**config.mk**
```make
export PLATFORM = asap7
export DESIGN_NAME = uart_baud_sched_flat
export DESIGN_NICKNAME = d
export VERILOG_FILES = /design/src/rtl/uart_baud_sched_if.sv /design/src/rtl/uart_baud_sched.sv /design/src/flat_wrapper.sv
export SDC_FILE = /design/constraint.sdc
export NUM_CORES = 1
export LEC_CHECK = 0
export ABC_AREA = 1
export BUFFER_PORTS_ARGS = -buffer_cell BUFx2_ASAP7_75t_R
export CORE_MARGIN = 1
export CORE_UTILIZATION = 53
export CORNER = BC
export DETAILED_ROUTE_END_ITERATION = 8
export HOLD_SLACK_MARGIN = 12.0
export PLACE_DENSITY = 0.75
export SYNTH_ARGS = -nofsm -noshare
export SYNTH_HDL_FRONTEND = slang
export SYNTH_SLANG_ARGS = --single-unit
```
**constraint.sdc**
```tcl
# times in ps, capacitances in fF
create_clock -name clk_i -period 314 [get_ports clk_i]
set_input_delay 31.4 -clock clk_i [delete_from_list [all_inputs] [get_ports clk_i]]
set_output_delay 31.4 -clock clk_i [all_outputs]
set_load 1 [all_outputs]
```
**src/rtl/uart_baud_sched_if.sv**
```systemverilog
// -----------------------------------------------------------------------------
// uart_baud_sched_if
// Requester-side bundle of the baud-generator scheduler.
//   req_i      : per-requester ownership request (held for the whole use)
//   baud_sel_i : requester i's 3-bit baud code at bits [3i+2:3i]
//   grant_o    : one-hot ownership grant returned by the scheduler
// master = requester side, slave = scheduler side.
// -----------------------------------------------------------------------------
interface uart_baud_sched_if #(
  parameter int NUM_REQ = 4
);
  logic [NUM_REQ-1:0]   req_i;
  logic [3*NUM_REQ-1:0] baud_sel_i;
  logic [NUM_REQ-1:0]   grant_o;

  modport master (output req_i, output baud_sel_i, input grant_o);
  modport slave  (input req_i, input baud_sel_i, output grant_o);
endinterface

```
**src/rtl/uart_baud_sched.sv**
```systemverilog
// -----------------------------------------------------------------------------
// uart_baud_sched
// Round-robin owner of the single UART baud-clock generator. A winner is
// picked from the rotating pointer; if the generator already runs at the
// winner's baud code the grant is immediate, otherwise the generator is
// reprogrammed, held in reset for SETTLE_CYCLES, and the grant is issued only
// after the first rising edge of the generator clock is seen.
// Ports:
//   clk_i          : system clock (generator shares it)
//   rst_i          : synchronous active-high reset
//   bus            : requester bundle (req_i, baud_sel_i in; grant_o out)
//   gen_baud_sel_o : baud select to the generator
//   gen_rstn_o     : active-low generator reset
//   gen_uart_clk_i : generator output clock (synchronous to clk_i)
//   busy_o         : scheduler is not idle
//   err_o          : one-cycle pulse when the generator never came alive
//   err_id_o       : requester index tied to the last err_o
// -----------------------------------------------------------------------------
module uart_baud_sched #(
  parameter int NUM_REQ       = 4,
  parameter int SETTLE_CYCLES = 4,
  parameter int TIMEOUT       = 65535
) (
  input  logic                       clk_i,
  input  logic                       rst_i,
  uart_baud_sched_if.slave           bus,
  output logic [2:0]                 gen_baud_sel_o,
  output logic                       gen_rstn_o,
  input  logic                       gen_uart_clk_i,
  output logic                       busy_o,
  output logic                       err_o,
  output logic [$clog2(NUM_REQ)-1:0] err_id_o
);

  localparam int IW   = $clog2(NUM_REQ);
  localparam int TMAX = (TIMEOUT > SETTLE_CYCLES) ? TIMEOUT : SETTLE_CYCLES;
  localparam int TW   = $clog2(TMAX + 1);

  localparam logic [TW-1:0]      SETTLE_LAST  = TW'(SETTLE_CYCLES - 1);
  localparam logic [TW-1:0]      TIMEOUT_LAST = TW'(TIMEOUT - 1);
  localparam logic [NUM_REQ-1:0] GRANT_ONE    = {{(NUM_REQ-1){1'b0}}, 1'b1};
  localparam logic [2:0]         SEL_RESET    = 3'd5;

  typedef enum logic [1:0] {
    ST_IDLE   = 2'd0,
    ST_RECONF = 2'd1,
    ST_SYNC   = 2'd2,
    ST_GRANT  = 2'd3
  } state_t;

  state_t              state_r, state_s;
  logic [IW-1:0]       win_r, win_s;
  logic [IW-1:0]       last_r, last_s;
  logic                cfg_valid_r, cfg_valid_s;
  logic [TW-1:0]       timer_r, timer_s;
  logic                clk_prev_r;
  logic [NUM_REQ-1:0]  grant_r, grant_s;
  logic [2:0]          sel_r, sel_s;
  logic                rstn_r, rstn_s;
  logic                busy_r, busy_s;
  logic                err_r, err_s;
  logic [IW-1:0]       err_id_r, err_id_s;

  logic                rise_s;
  logic                req_win_s;
  logic                arb_found_s;
  logic [IW-1:0]       arb_win_s;
  logic [IW:0]         cand_s;
  logic [2:0]          arb_sel_s;

  assign rise_s    = gen_uart_clk_i & ~clk_prev_r;
  assign req_win_s = bus.req_i[win_r];

  // Rotating-priority search: first asserted request after last_r, wrapping.
  always_comb begin
    arb_found_s = 1'b0;
    arb_win_s   = '0;
    cand_s      = '0;
    for (int k = 1; k <= NUM_REQ; k++) begin
      cand_s = {1'b0, last_r} + (IW+1)'(k);
      if (cand_s >= (IW+1)'(NUM_REQ)) begin
        cand_s = cand_s - (IW+1)'(NUM_REQ);
      end else begin
        cand_s = cand_s;
      end
      if (!arb_found_s && bus.req_i[cand_s[IW-1:0]]) begin
        arb_found_s = 1'b1;
        arb_win_s   = cand_s[IW-1:0];
      end else begin
        arb_found_s = arb_found_s;
      end
    end
  end

  // Baud code of the current arbitration winner.
  always_comb begin
    arb_sel_s = 3'd0;
    for (int i = 0; i < NUM_REQ; i++) begin
      if (arb_win_s == IW'(i)) begin
        arb_sel_s = bus.baud_sel_i[3*i +: 3];
      end else begin
        arb_sel_s = arb_sel_s;
      end
    end
  end

  // Next-state and next-output logic of the scheduler FSM.
  always_comb begin
    state_s     = state_r;
    win_s       = win_r;
    last_s      = last_r;
    cfg_valid_s = cfg_valid_r;
    timer_s     = timer_r;
    grant_s     = grant_r;
    sel_s       = sel_r;
    rstn_s      = rstn_r;
    err_s       = 1'b0;
    err_id_s    = err_id_r;
    case (state_r)
      ST_IDLE: begin
        grant_s = '0;
        if (arb_found_s) begin
          win_s = arb_win_s;
          if (cfg_valid_r && (arb_sel_s == sel_r)) begin
            // Generator already runs at this rate: hand over directly.
            state_s = ST_GRANT;
            grant_s = GRANT_ONE << arb_win_s;
          end else begin
            state_s     = ST_RECONF;
            sel_s       = arb_sel_s;
            rstn_s      = 1'b0;
            cfg_valid_s = 1'b0;
            timer_s     = '0;
          end
        end else begin
          state_s = ST_IDLE;
        end
      end
      ST_RECONF: begin
        if (!req_win_s) begin
          state_s     = ST_IDLE;
          rstn_s      = 1'b0;
          cfg_valid_s = 1'b0;
          last_s      = win_r;
          timer_s     = '0;
        end else if (timer_r == SETTLE_LAST) begin
          state_s = ST_SYNC;
          rstn_s  = 1'b1;
          timer_s = '0;
        end else begin
          timer_s = timer_r + TW'(1);
        end
      end
      ST_SYNC: begin
        if (!req_win_s) begin
          state_s     = ST_IDLE;
          rstn_s      = 1'b0;
          cfg_valid_s = 1'b0;
          last_s      = win_r;
          timer_s     = '0;
        end else if (rise_s) begin
          state_s     = ST_GRANT;
          cfg_valid_s = 1'b1;
          grant_s     = GRANT_ONE << win_r;
        end else if (timer_r == TIMEOUT_LAST) begin
          // Generator never toggled: give up and move the pointer on.
          state_s     = ST_IDLE;
          err_s       = 1'b1;
          err_id_s    = win_r;
          last_s      = win_r;
          rstn_s      = 1'b0;
          cfg_valid_s = 1'b0;
          timer_s     = '0;
        end else begin
          timer_s = timer_r + TW'(1);
        end
      end
      ST_GRANT: begin
        if (!req_win_s) begin
          state_s = ST_IDLE;
          grant_s = '0;
          last_s  = win_r;
        end else begin
          grant_s = GRANT_ONE << win_r;
        end
      end
      default: begin
        state_s = ST_IDLE;
        grant_s = '0;
      end
    endcase
    busy_s = (state_s != ST_IDLE);
  end

  // State, timer and registered outputs.
  always_ff @(posedge clk_i) begin
    if (rst_i) begin
      state_r     <= ST_IDLE;
      win_r       <= '0;
      last_r      <= IW'(NUM_REQ - 1);
      cfg_valid_r <= 1'b0;
      timer_r     <= '0;
      clk_prev_r  <= 1'b0;
      grant_r     <= '0;
      sel_r       <= SEL_RESET;
      rstn_r      <= 1'b0;
      busy_r      <= 1'b0;
      err_r       <= 1'b0;
      err_id_r    <= '0;
    end else begin
      state_r     <= state_s;
      win_r       <= win_s;
      last_r      <= last_s;
      cfg_valid_r <= cfg_valid_s;
      timer_r     <= timer_s;
      clk_prev_r  <= gen_uart_clk_i;
      grant_r     <= grant_s;
      sel_r       <= sel_s;
      rstn_r      <= rstn_s;
      busy_r      <= busy_s;
      err_r       <= err_s;
      err_id_r    <= err_id_s;
    end
  end

  assign bus.grant_o    = grant_r;
  assign gen_baud_sel_o = sel_r;
  assign gen_rstn_o     = rstn_r;
  assign busy_o         = busy_r;
  assign err_o          = err_r;
  assign err_id_o       = err_id_r;

endmodule

```
**src/flat_wrapper.sv**
```systemverilog
// flat-port wrapper written by rule: the top's interface ports become plain ports
module uart_baud_sched_flat 
#(
  parameter int NUM_REQ       = 4,
  parameter int SETTLE_CYCLES = 4,
  parameter int TIMEOUT       = 65535
)
  (clk_i, rst_i, gen_baud_sel_o, gen_rstn_o, gen_uart_clk_i, busy_o, err_o, err_id_o, bus_req_i, bus_baud_sel_i, bus_grant_o);
  uart_baud_sched_if #(.NUM_REQ(NUM_REQ)) bus_i ();
  input  logic clk_i;
  input  logic rst_i;
  output logic [2:0] gen_baud_sel_o;
  output logic gen_rstn_o;
  input  logic gen_uart_clk_i;
  output logic busy_o;
  output logic err_o;
  output logic [$clog2(NUM_REQ)-1:0] err_id_o;
  input wire logic [$bits(bus_i.req_i)-1:0] bus_req_i;
  input wire logic [$bits(bus_i.baud_sel_i)-1:0] bus_baud_sel_i;
  output wire logic [$bits(bus_i.grant_o)-1:0] bus_grant_o;
  assign bus_i.req_i = bus_req_i;
  assign bus_i.baud_sel_i = bus_baud_sel_i;
  assign bus_grant_o = bus_i.grant_o;
  uart_baud_sched #(.NUM_REQ(NUM_REQ), .SETTLE_CYCLES(SETTLE_CYCLES), .TIMEOUT(TIMEOUT)) u_core (.clk_i(clk_i), .rst_i(rst_i), .bus(bus_i), .gen_baud_sel_o(gen_baud_sel_o), .gen_rstn_o(gen_rstn_o), .gen_uart_clk_i(gen_uart_clk_i), .busy_o(busy_o), .err_o(err_o), .err_id_o(err_id_o));
endmodule
```
==> reports/qor_table.md, run 1 <==
| Step | Item | Reported |
|---|---|---|
| final layout | Highest-count cells in the layout ignoring fill and taps | 72 x INVx1, 54 x NAND2x1, 45 x NOR2x1 |
| critical path | R2R Setup Slk | -32 ps |
| critical path | Reg2reg end | u_core.timer_r[6]$_SDFFE_PP0P_ |
| critical path | Highest net fanout along the worst path | 8 |
| timing | Slew at the pin with the worst max-slew slack | 92.2 ps |
| drt | Post-route antenna net violation count | 0 |
| synth | Post-synthesis simple-gate area fraction | 49.5% |
| drt | First-iteration detailed-routing DRC count | 36 |
| final layout | Number of nets in the finished design | 535 |
| placement | Placed inst area | 57.4 um^2 |
| placement | DP Wirelength | 762 um |
| synth | Xor/xnor share of the synthesized area | 1.67% |
| clock tree | H-tree depth reported by CTS | 2 |
| clock tree | Inserted Clock Buffers | 5 |
| synth | Async S/R FF share, synth | 0% |
| critical path | Worst setup path start | u_core.last_r[0]$_SDFFE_PP1P_ |
| timing | Setup repair after global routing missed its margin | yes |
| critical path | Kind of launch point of the worst setup path | register |
| final layout | Commonest non-fill, non-tap cell in the layout | INVx1 |
| timing | Worst Skew | 3.49 ps |
| critical path | Crit Reg-Reg Startpoint | u_core.last_r[0]$_SDFFE_PP1P_ |
| die | DIE AREA | 136 um^2 |
| timing | Final hold violation count | 0 |
| die | Standard cell core area | 90.8 um^2 |
| synth | Synthesized cell area | 49.7 um^2 |
| drt | Final routed wire length divided by cell count | 1.59 um |
| timing | Final number of setup-violating endpoints | 26 |
| synth | Share of the synthesized area in compound gates (AO/OA/AOI/OAI) | 16.8% |
| synth | Main combinational cell family by area after synthesis | simple AND/OR/NAND/NOR gates |
| final layout | Layout cell share with drive strength beyond 1 | 34.2% |
| global routing | Largest net degree at the start of global routing | 18 |
| power and ir drop | Maximum VDD drop | 9550 uV |
| timing | Pins Over Slew Limit | 0 |
| power and ir drop | Power consumption | 1.32 mW |
| power and ir drop | Total power divided by cell area | 21900 nW/um^2 |
| global routing | Wire length of the first global-routing pass | 1560 um |
| clock tree | CTS tree | built |
| hold path | Hold WC Path Type | input port to register |
| die | Die extent in y | 11.7 um |
| timing | Headroom to the max-slew limit | 71.2% |
| synth | Distinct cells, synth | 33 |
| synth | Gate count of the mapped netlist | 432 |
| timing | Setup ws final | -32.0 ps |
| power and ir drop | Leakage | 40.1 nW |
| final layout | Antenna diode count | 0 |
| final layout | Layout Utilization | 66.3% |
| job | Number of max-cap violations | 0 |
| final layout | Post-layout instance area | 60.2 um^2 |
| drt | Aggregate routed wire length | 934 um |
| placement | Weighted congestion at the end of routability-driven global placement | 0.549 |
| timing | Setup Total Neg Slack | -639 ps |
| drt | Detailed-route DRC error count | 0 |
| final layout | Area Growth Syn to Fin | 21.1% |
| synth | Count of state elements after synthesis | 36 |
| critical path | Crit path DAT | 373 ps |
| global routing | GR Util All Layers | 8.64% |
| critical path | Type of destination of the critical path | register |
| timing | Final Cycle Share | 110% |
| drt | Vias per Instance | 6.18 |
| synth | Sequential fraction of the synthesis area | 21.1% |
| global routing | Via count of the first global-routing pass | 3634 |
| global routing | Overflow after GRT | 0 |
| clock tree | Max Root-Sink Buffers | 2 |
| critical path | Setup Crit Path Kind | register to register |
| critical path | Crit path to | u_core.timer_r[6]$_SDFFE_PP0P_ |
| placement | Total of buffers placed on input and output ports | 30 |
| die | Starting density of the core | 54.7% |
| die | I/O pin cnt | 31 |
| clock tree | Number of sinks handled by clock tree synthesis | 36 |
| timing | Fmax | 2890 MHz |
| die | Die X | 11.7 um |
| clock tree | Clock insertion delay at the later pin of the skew report | 40 ps |
| clock tree | Cell at the root of the clock tree | BUFx2 |
| critical path | R2r worst-path depth | 19 |
| synth | Synth Flop Type | DFFHQNx1 |
| critical path | Data required time of the worst path | 341 ps |
| die | Standard-cell rows | 35 |
| synth | Mean area per synthesized cell | 0.115 um^2 |
| status | Failing checks | negative setup slack |
| status | Run status | complete, but fails checks |
| synth | Number of warnings issued by yosys | 1 |
| synth | Post-Synthesis Net Count | 451 |
| clock tree | Reg clk slew, reported paths | 27 ps |
| synth | Adder and majority cell fraction of the synthesized area | 0% |
| drt | Pre-antenna DRT Iters | 3 |
| drt | Vias after detailed routing | 3625 |
| timing | Post-route minimum period | 346 ps |
| placement | Worst setup slack before clock tree synthesis | -29.4 ps |
[sequential cells by signal (all words and copies together) (netlist names), 2 cells and up]
| name | count |
|---|---|
| u_core.state_r | 2 |
| u_core.last_r | 2 |
| u_core.gen_baud_sel_o | 3 |
| u_core.win_r | 2 |
| u_core.bus.grant_o | 4 |
| u_core.timer_r | 16 |
| u_core.err_id_o | 2 |
[layout make-up]
| class | count | area, um^2 |
|---|---|---|
| fillers | 488 | 30.6 |
| repair buffers | 91 | 8.40 |
| clock buffers | 7 | 1.04 |
| flip-flops and latches | 36 | 10.5 |
| inverters | 75 | 3.35 |
| multi-input cells | 307 | 34.8 |
| well taps | 70 | 2.04 |
| clock inverters | 1 | 0.0729 |
[Yosys cell counts (4+ instances only)]
| cell | n | area, um^2 |
|---|---|---|
| OAI21x1 | 25 | 2.92 |
| INVx1 | 73 | 3.19 |
| NOR2x1 | 49 | 4.29 |
| NOR2x2 | 16 | 2.33 |
| NAND2x2 | 15 | 2.19 |
| OA21x2 | 6 | 0.612 |
| AOI21x1 | 24 | 2.80 |
| AND4x1 | 4 | 0.408 |
| NAND3x1 | 16 | 2.57 |
| NAND2x1 | 62 | 5.42 |
| DFFHQNx1 | 36 | 10.5 |
| AND2x2 | 12 | 1.05 |
| AND5x1 | 4 | 0.467 |
| BUFx12f | 4 | 1.05 |
| AO21x1 | 17 | 1.49 |
| BUFx2 | 6 | 0.437 |
| NOR3x1 | 12 | 1.92 |
| AND3x1 | 28 | 2.45 |
[kinds of logic after synthesis]
group,Yosys count
buf+inv,89
xor+xnor,5
simple gates,226
compound gates,76
flops,36
[worst min path at each step]
stage | startpoint | end | slack, ps | cells after the start
2_1_floorplan | gen_uart_clk_i | u_core.clk_prev_r$_SDFF_PP0_ | 34 | 1
3_3_place_gp | u_core.bus.grant_o[2]$_SDFFE_PP0P_ | u_core.bus.grant_o[2]$_SDFFE_PP0P_ | 44 | 1
3_5_place_dp | u_core.bus.grant_o[2]$_SDFFE_PP0P_ | u_core.bus.grant_o[2]$_SDFFE_PP0P_ | 44 | 1
4_1_cts | gen_uart_clk_i | u_core.clk_prev_r$_SDFF_PP0_ | 19 | 3
5_1_grt | gen_uart_clk_i | u_core.clk_prev_r$_SDFF_PP0_ | 17 | 3
6_report | rst_i | u_core.timer_r[12]$_SDFFE_PP0P_ | 20 | 2
[worst max-delay path, stage by stage, from the launching register on]
cell,delay (ps)
DFFHQNx2,59
BUFx6f,24
XOR2x1,23
NAND2x2,15
NAND2x2,11
NOR2x2,12
NAND2x2,10
NAND2x2,17
BUFx6f,19
NOR2x2,10
NAND2x1,11
NAND2x1,13
OAI21x1,12
NAND2x1,8
NOR2x1,13
AOI21x1,11
OAI21x1,20
BUFx6f,21
NAND2x1,8
AOI21x1,9
[timing repair]
| action | 4_1_cts | 5_1_grt |
|---|---|---|
| endpoints found under the setup margin | 26 | 27 |
| setup buffers | 3 | 2 |
| cloned | 2 | 1 |
| resized for setup | 16 | 3 |
| hold buffers | 1 | 0 |
| pin swaps | 15 | 8 |
| hold endpoints to repair | 1 | 0 |
[through the flow]
step | std cells | hold slack [ps]
2_1_floorplan | 432 | 33.6
3_3_place_gp | 571 | 44.1
3_5_place_dp | 571 | 44.0
4_1_cts | 585 | 18.7
5_1_grt | 587 | 17.4
6_report | 587 | 19.9
[power by group]
group / internal (mW) / switching (mW)
Clock: 0.0873 / 0.0663
Sequential: 0.221 / 0.0337
Combinational: 0.390 / 0.523
Total: 0.698 / 0.623
[layer usage]
metal	wire [um]	global-route usage [%]
M6	0	0
M4	52	1.45
M7	0	0
M3	506	19.8
M5	26	1.84
M2	349	18.2
Note: power is estimated with default switching activity, not from simulation.
==> run 2, diff against run 1 <==
Settings changed: CORE_MARGIN 1 to 2, CORE_UTILIZATION 53 to 55, PLACE_DENSITY 0.75 to 0.79.
==> reports/qor_table.md, run 2 (synthesis gave the netlist of run 1 again) <==
| Step | Item | Reported | Delta |
|---|---|---|---|
| power and ir drop | Leakage | 41.4 nW | +3.2% |
| timing | Setup ws final | -25.8 ps | +6.20 ps |
| global routing | Via count of the first global-routing pass | 3628 | -0.17% |
| final layout | Largest register by flop count | u_core.timer_r |  |
| drt | Detailed-route DRC error count | 0 | unchanged |
| final layout | Total of fill cells in the finished design | 443 | -9.2% |
| critical path | Kind of launch point of the worst setup path | register |  |
| die | Standard-cell rows | 34 | -2.9% |
| timing | Fmax | 2940 MHz | +1.8% |
| status | Failing checks | negative setup slack |  |
| final layout | Area Growth Syn to Fin | 23.2% |  |
| power and ir drop | Cell internal pwr | 0.688 mW | -1.5% |
| placement | Weighted congestion at the end of routability-driven global placement | 0.600 | +9.4% |
| timing | Headroom to the max-slew limit | 76.8% | +5.6 points |
| die | I/O pin cnt | 31 | unchanged |
| hold path | Terminating pin of the worst hold path | u_core.clk_prev_r$_SDFF_PP0_ |  |
| timing | Final Cycle Share | 108% | -2.0 points |
| timing | Final hold violation count | 0 | unchanged |
| final layout | Footprint of the multi-input gates | 35.4 um^2 | +1.9% |
| clock tree | Cell at the root of the clock tree | BUFx2 |  |
| clock tree | Reg clk slew, reported paths | 29 ps | about the same |
| final layout | Layout cell share with drive strength beyond 1 | 36.9% | +2.7 points |
| critical path | Crit path DAT | 366 ps | -7 ps |
| die | Die X | 13.5 um | +16% |
| final layout | Number of nets in the finished design | 541 | +1.1% |
| power and ir drop | Total power divided by cell area | 21600 nW/um^2 | -1.7% |
| timing | Setup repair after global routing missed its margin | yes |  |
| power and ir drop | Relative contribution of combinational cells to total power | 70.7% | +1.6 points |
| final layout | Number of flip-flops under the largest register name | 16 | unchanged |
| power and ir drop | Sequential group share of total power | 19.2% | about the same |
| global routing | GR Util All Layers | 6.76% | -1.9 points |
| timing | Pins Over Slew Limit | 0 | unchanged |
| critical path | R2R Setup Slk | -26 ps | +6 ps |
| placement | DP Wirelength | 798 um | +4.8% |
| global routing | Wire length of the first global-routing pass | 1640 um | +5.2% |
| hold path | Number of cells traversed by the worst hold path | 3 | +1 |
| clock tree | Max Root-Sink Buffers | 2 | unchanged |
| critical path | Highest net fanout along the worst path | 8 | unchanged |
| power and ir drop | Clock network power share | 10.1% | -1.5 points |
| timing | Worst Skew | 4.15 ps | +0.662 ps |
| drt | Final routed wire length divided by cell count | 1.69 um | +6.1% |
| global routing | Overflow after GRT | 0 | unchanged |
| clock tree | Inserted Clock Buffers | 5 | unchanged |
| global routing | Largest net degree at the start of global routing | 18 | unchanged |
| clock tree | Number of sinks handled by clock tree synthesis | 36 | unchanged |
| drt | Pre-antenna DRT Iters | 4 | +1 |
| power and ir drop | Power consumption | 1.32 mW | about the same |
| die | Starting density of the core | 57.3% | +2.6 points |
| critical path | Reg2reg end | u_core.timer_r[0]$_SDFFE_PP0P_ |  |
| drt | Aggregate routed wire length | 998 um | +6.9% |
| critical path | Type of destination of the critical path | register |  |
| clock tree | CTS tree | built |  |
| placement | Total of buffers placed on input and output ports | 30 | unchanged |
| critical path | R2r worst-path depth | 20 | +1 |
| timing | Slew at the pin with the worst max-slew slack | 74.3 ps | -17.9 ps |
| critical path | Data required time of the worst path | 340 ps | about the same |
| job | Number of max-cap violations | 0 | unchanged |
| drt | Post-route antenna net violation count | 0 | unchanged |
| final layout | Commonest non-fill, non-tap cell in the layout | INVx1 |  |
| final layout | Antenna diode count | 0 | unchanged |
| clock tree | Clock insertion delay at the later pin of the skew report | 40 ps | about the same |
| power and ir drop | Switching power total | 0.633 mW | +1.7% |
| timing | Final number of setup-violating endpoints | 26 | unchanged |
| final layout | Layout Utilization | 70.6% | +4.3 points |
| status | Run status | complete, but fails checks |  |
| drt | First-iteration detailed-routing DRC count | 35 | -2.8% |
| die | DIE AREA | 182 um^2 | +34% |
| timing | Post-route minimum period | 340 ps | -6.20 ps |
| final layout | Highest-count cells in the layout ignoring fill and taps | 72 x INVx1, 49 x BUFx3, 45 x NOR2x1, 45 x NAND2x1, 36 x BUFx2 |  |
| drt | Vias per Instance | 6.29 | +1.8% |
| clock tree | H-tree depth reported by CTS | 2 | unchanged |
| critical path | Crit Reg-Reg Startpoint | u_core.last_r[0]$_SDFFE_PP1P_ |  |
| hold path | Hold WC Path Type | input port to register |  |
| die | Die extent in y | 13.5 um | +16% |
| power and ir drop | Maximum VDD drop | 9860 uV | +3.3% |
| final layout | Area used by sequential logic in the layout | 10.5 um^2 | unchanged |
| die | Standard cell core area | 86.8 um^2 | -4.5% |
| critical path | Setup Crit Path Kind | register to register |  |
| hold path | Min-delay src | gen_uart_clk_i |  |
| drt | Vias after detailed routing | 3716 | +2.5% |
| power and ir drop | Switching share of power | 47.9% | +0.78 points |
-- run 2: critical path: stages (launching register included) --
cell,delay [ps]
DFFHQNx2,60
INVx4,14
BUFx6f,15
NAND2x2,7
NAND2x2,11
NAND2x2,9
NAND2x2,15
NOR2x1,11
OAI21x1,14
NAND2x2,16
BUFx6f,19
NAND3x2,11
NAND2x2,13
INVx2,11
AOI21x1,10
NOR3x1,13
AOI21x1,13
OAI21x1,16
BUFx6f,21
NAND2x1,9
AOI21x1,9
-- run 2: layout make-up --
class / instances / share of cell area (%)
clock buffer: 8 / 1.55
inverter: 75 / 5.48
tap: 68 / 3.24
multi-input combinational: 307 / 57.9
sequential: 36 / 17.2
timing repair buffer: 97 / 14.7
-- run 2: metrics by stage --
stage	std cells	setup WS, ps	area, um^2	setup TNS (ps)	hold WS (ps)
6_report	591	-25.8	61.2	-514	18.2
3_3_place_gp	572	-25.4	57.6	-591	43.9
3_5_place_dp	572	-29.1	57.6	-688	44.5
4_1_cts	589	-23.1	60.7	-457	17.9
5_1_grt	591	-36.7	61.2	-813	17.6
2_1_floorplan	432	-35.0	50.0	-480	33.6
-- run 2: layer usage --
| layer | routed length (um) | track usage (%) |
|---|---|---|
| M6 | 0 | 0 |
| M2 | 370 | 14.0 |
| M3 | 540 | 15.3 |
| M7 | 0 | 0 |
| M4 | 47 | 1.22 |
| M5 | 39 | 1.95 |
-- run 2: how the worst max path moves through the flow --
stage | from | endpoint | slack [ps] | depth (start not counted)
6_report | u_core.last_r[0]$_SDFFE_PP1P_ | u_core.timer_r[0]$_SDFFE_PP0P_ | -26 | 20
5_1_grt | u_core.last_r[0]$_SDFFE_PP1P_ | u_core.timer_r[0]$_SDFFE_PP0P_ | -37 | 19
4_1_cts | u_core.last_r[0]$_SDFFE_PP1P_ | u_core.timer_r[6]$_SDFFE_PP0P_ | -23 | 20
3_5_place_dp | u_core.last_r[0]$_SDFFE_PP1P_ | u_core.state_r[1]$_SDFF_PP0_ | -29 | 19
3_3_place_gp | u_core.last_r[0]$_SDFFE_PP1P_ | u_core.timer_r[9]$_SDFFE_PP0P_ | -25 | 19
2_1_floorplan | u_core.last_r[0]$_SDFFE_PP1P_ | u_core.timer_r[15]$_SDFFE_PP0P_ | -35 | 18
-- run 2: what timing repair did --
item                                    4_1_cts  5_1_grt
pin swaps                                    35       20
resized for setup                            28        5
endpoints found under the hold margin         1        0
endpoints found under the setup margin       26       27
hold buffers                                  1        0
setup buffers                                 7        2
gates cloned                                  1        0
-- run 2: power by group through the flow --
stage | Clock, mW | Sequential, mW | Combinational [mW]
2_1_floorplan | 0 | 0.256 | 0.680
3_3_place_gp | 0 | 0.260 | 0.839
3_5_place_dp | 0 | 0.261 | 0.846
4_1_cts | 0.134 | 0.254 | 0.917
5_1_grt | 0.138 | 0.256 | 0.971
6_report | 0.134 | 0.254 | 0.934
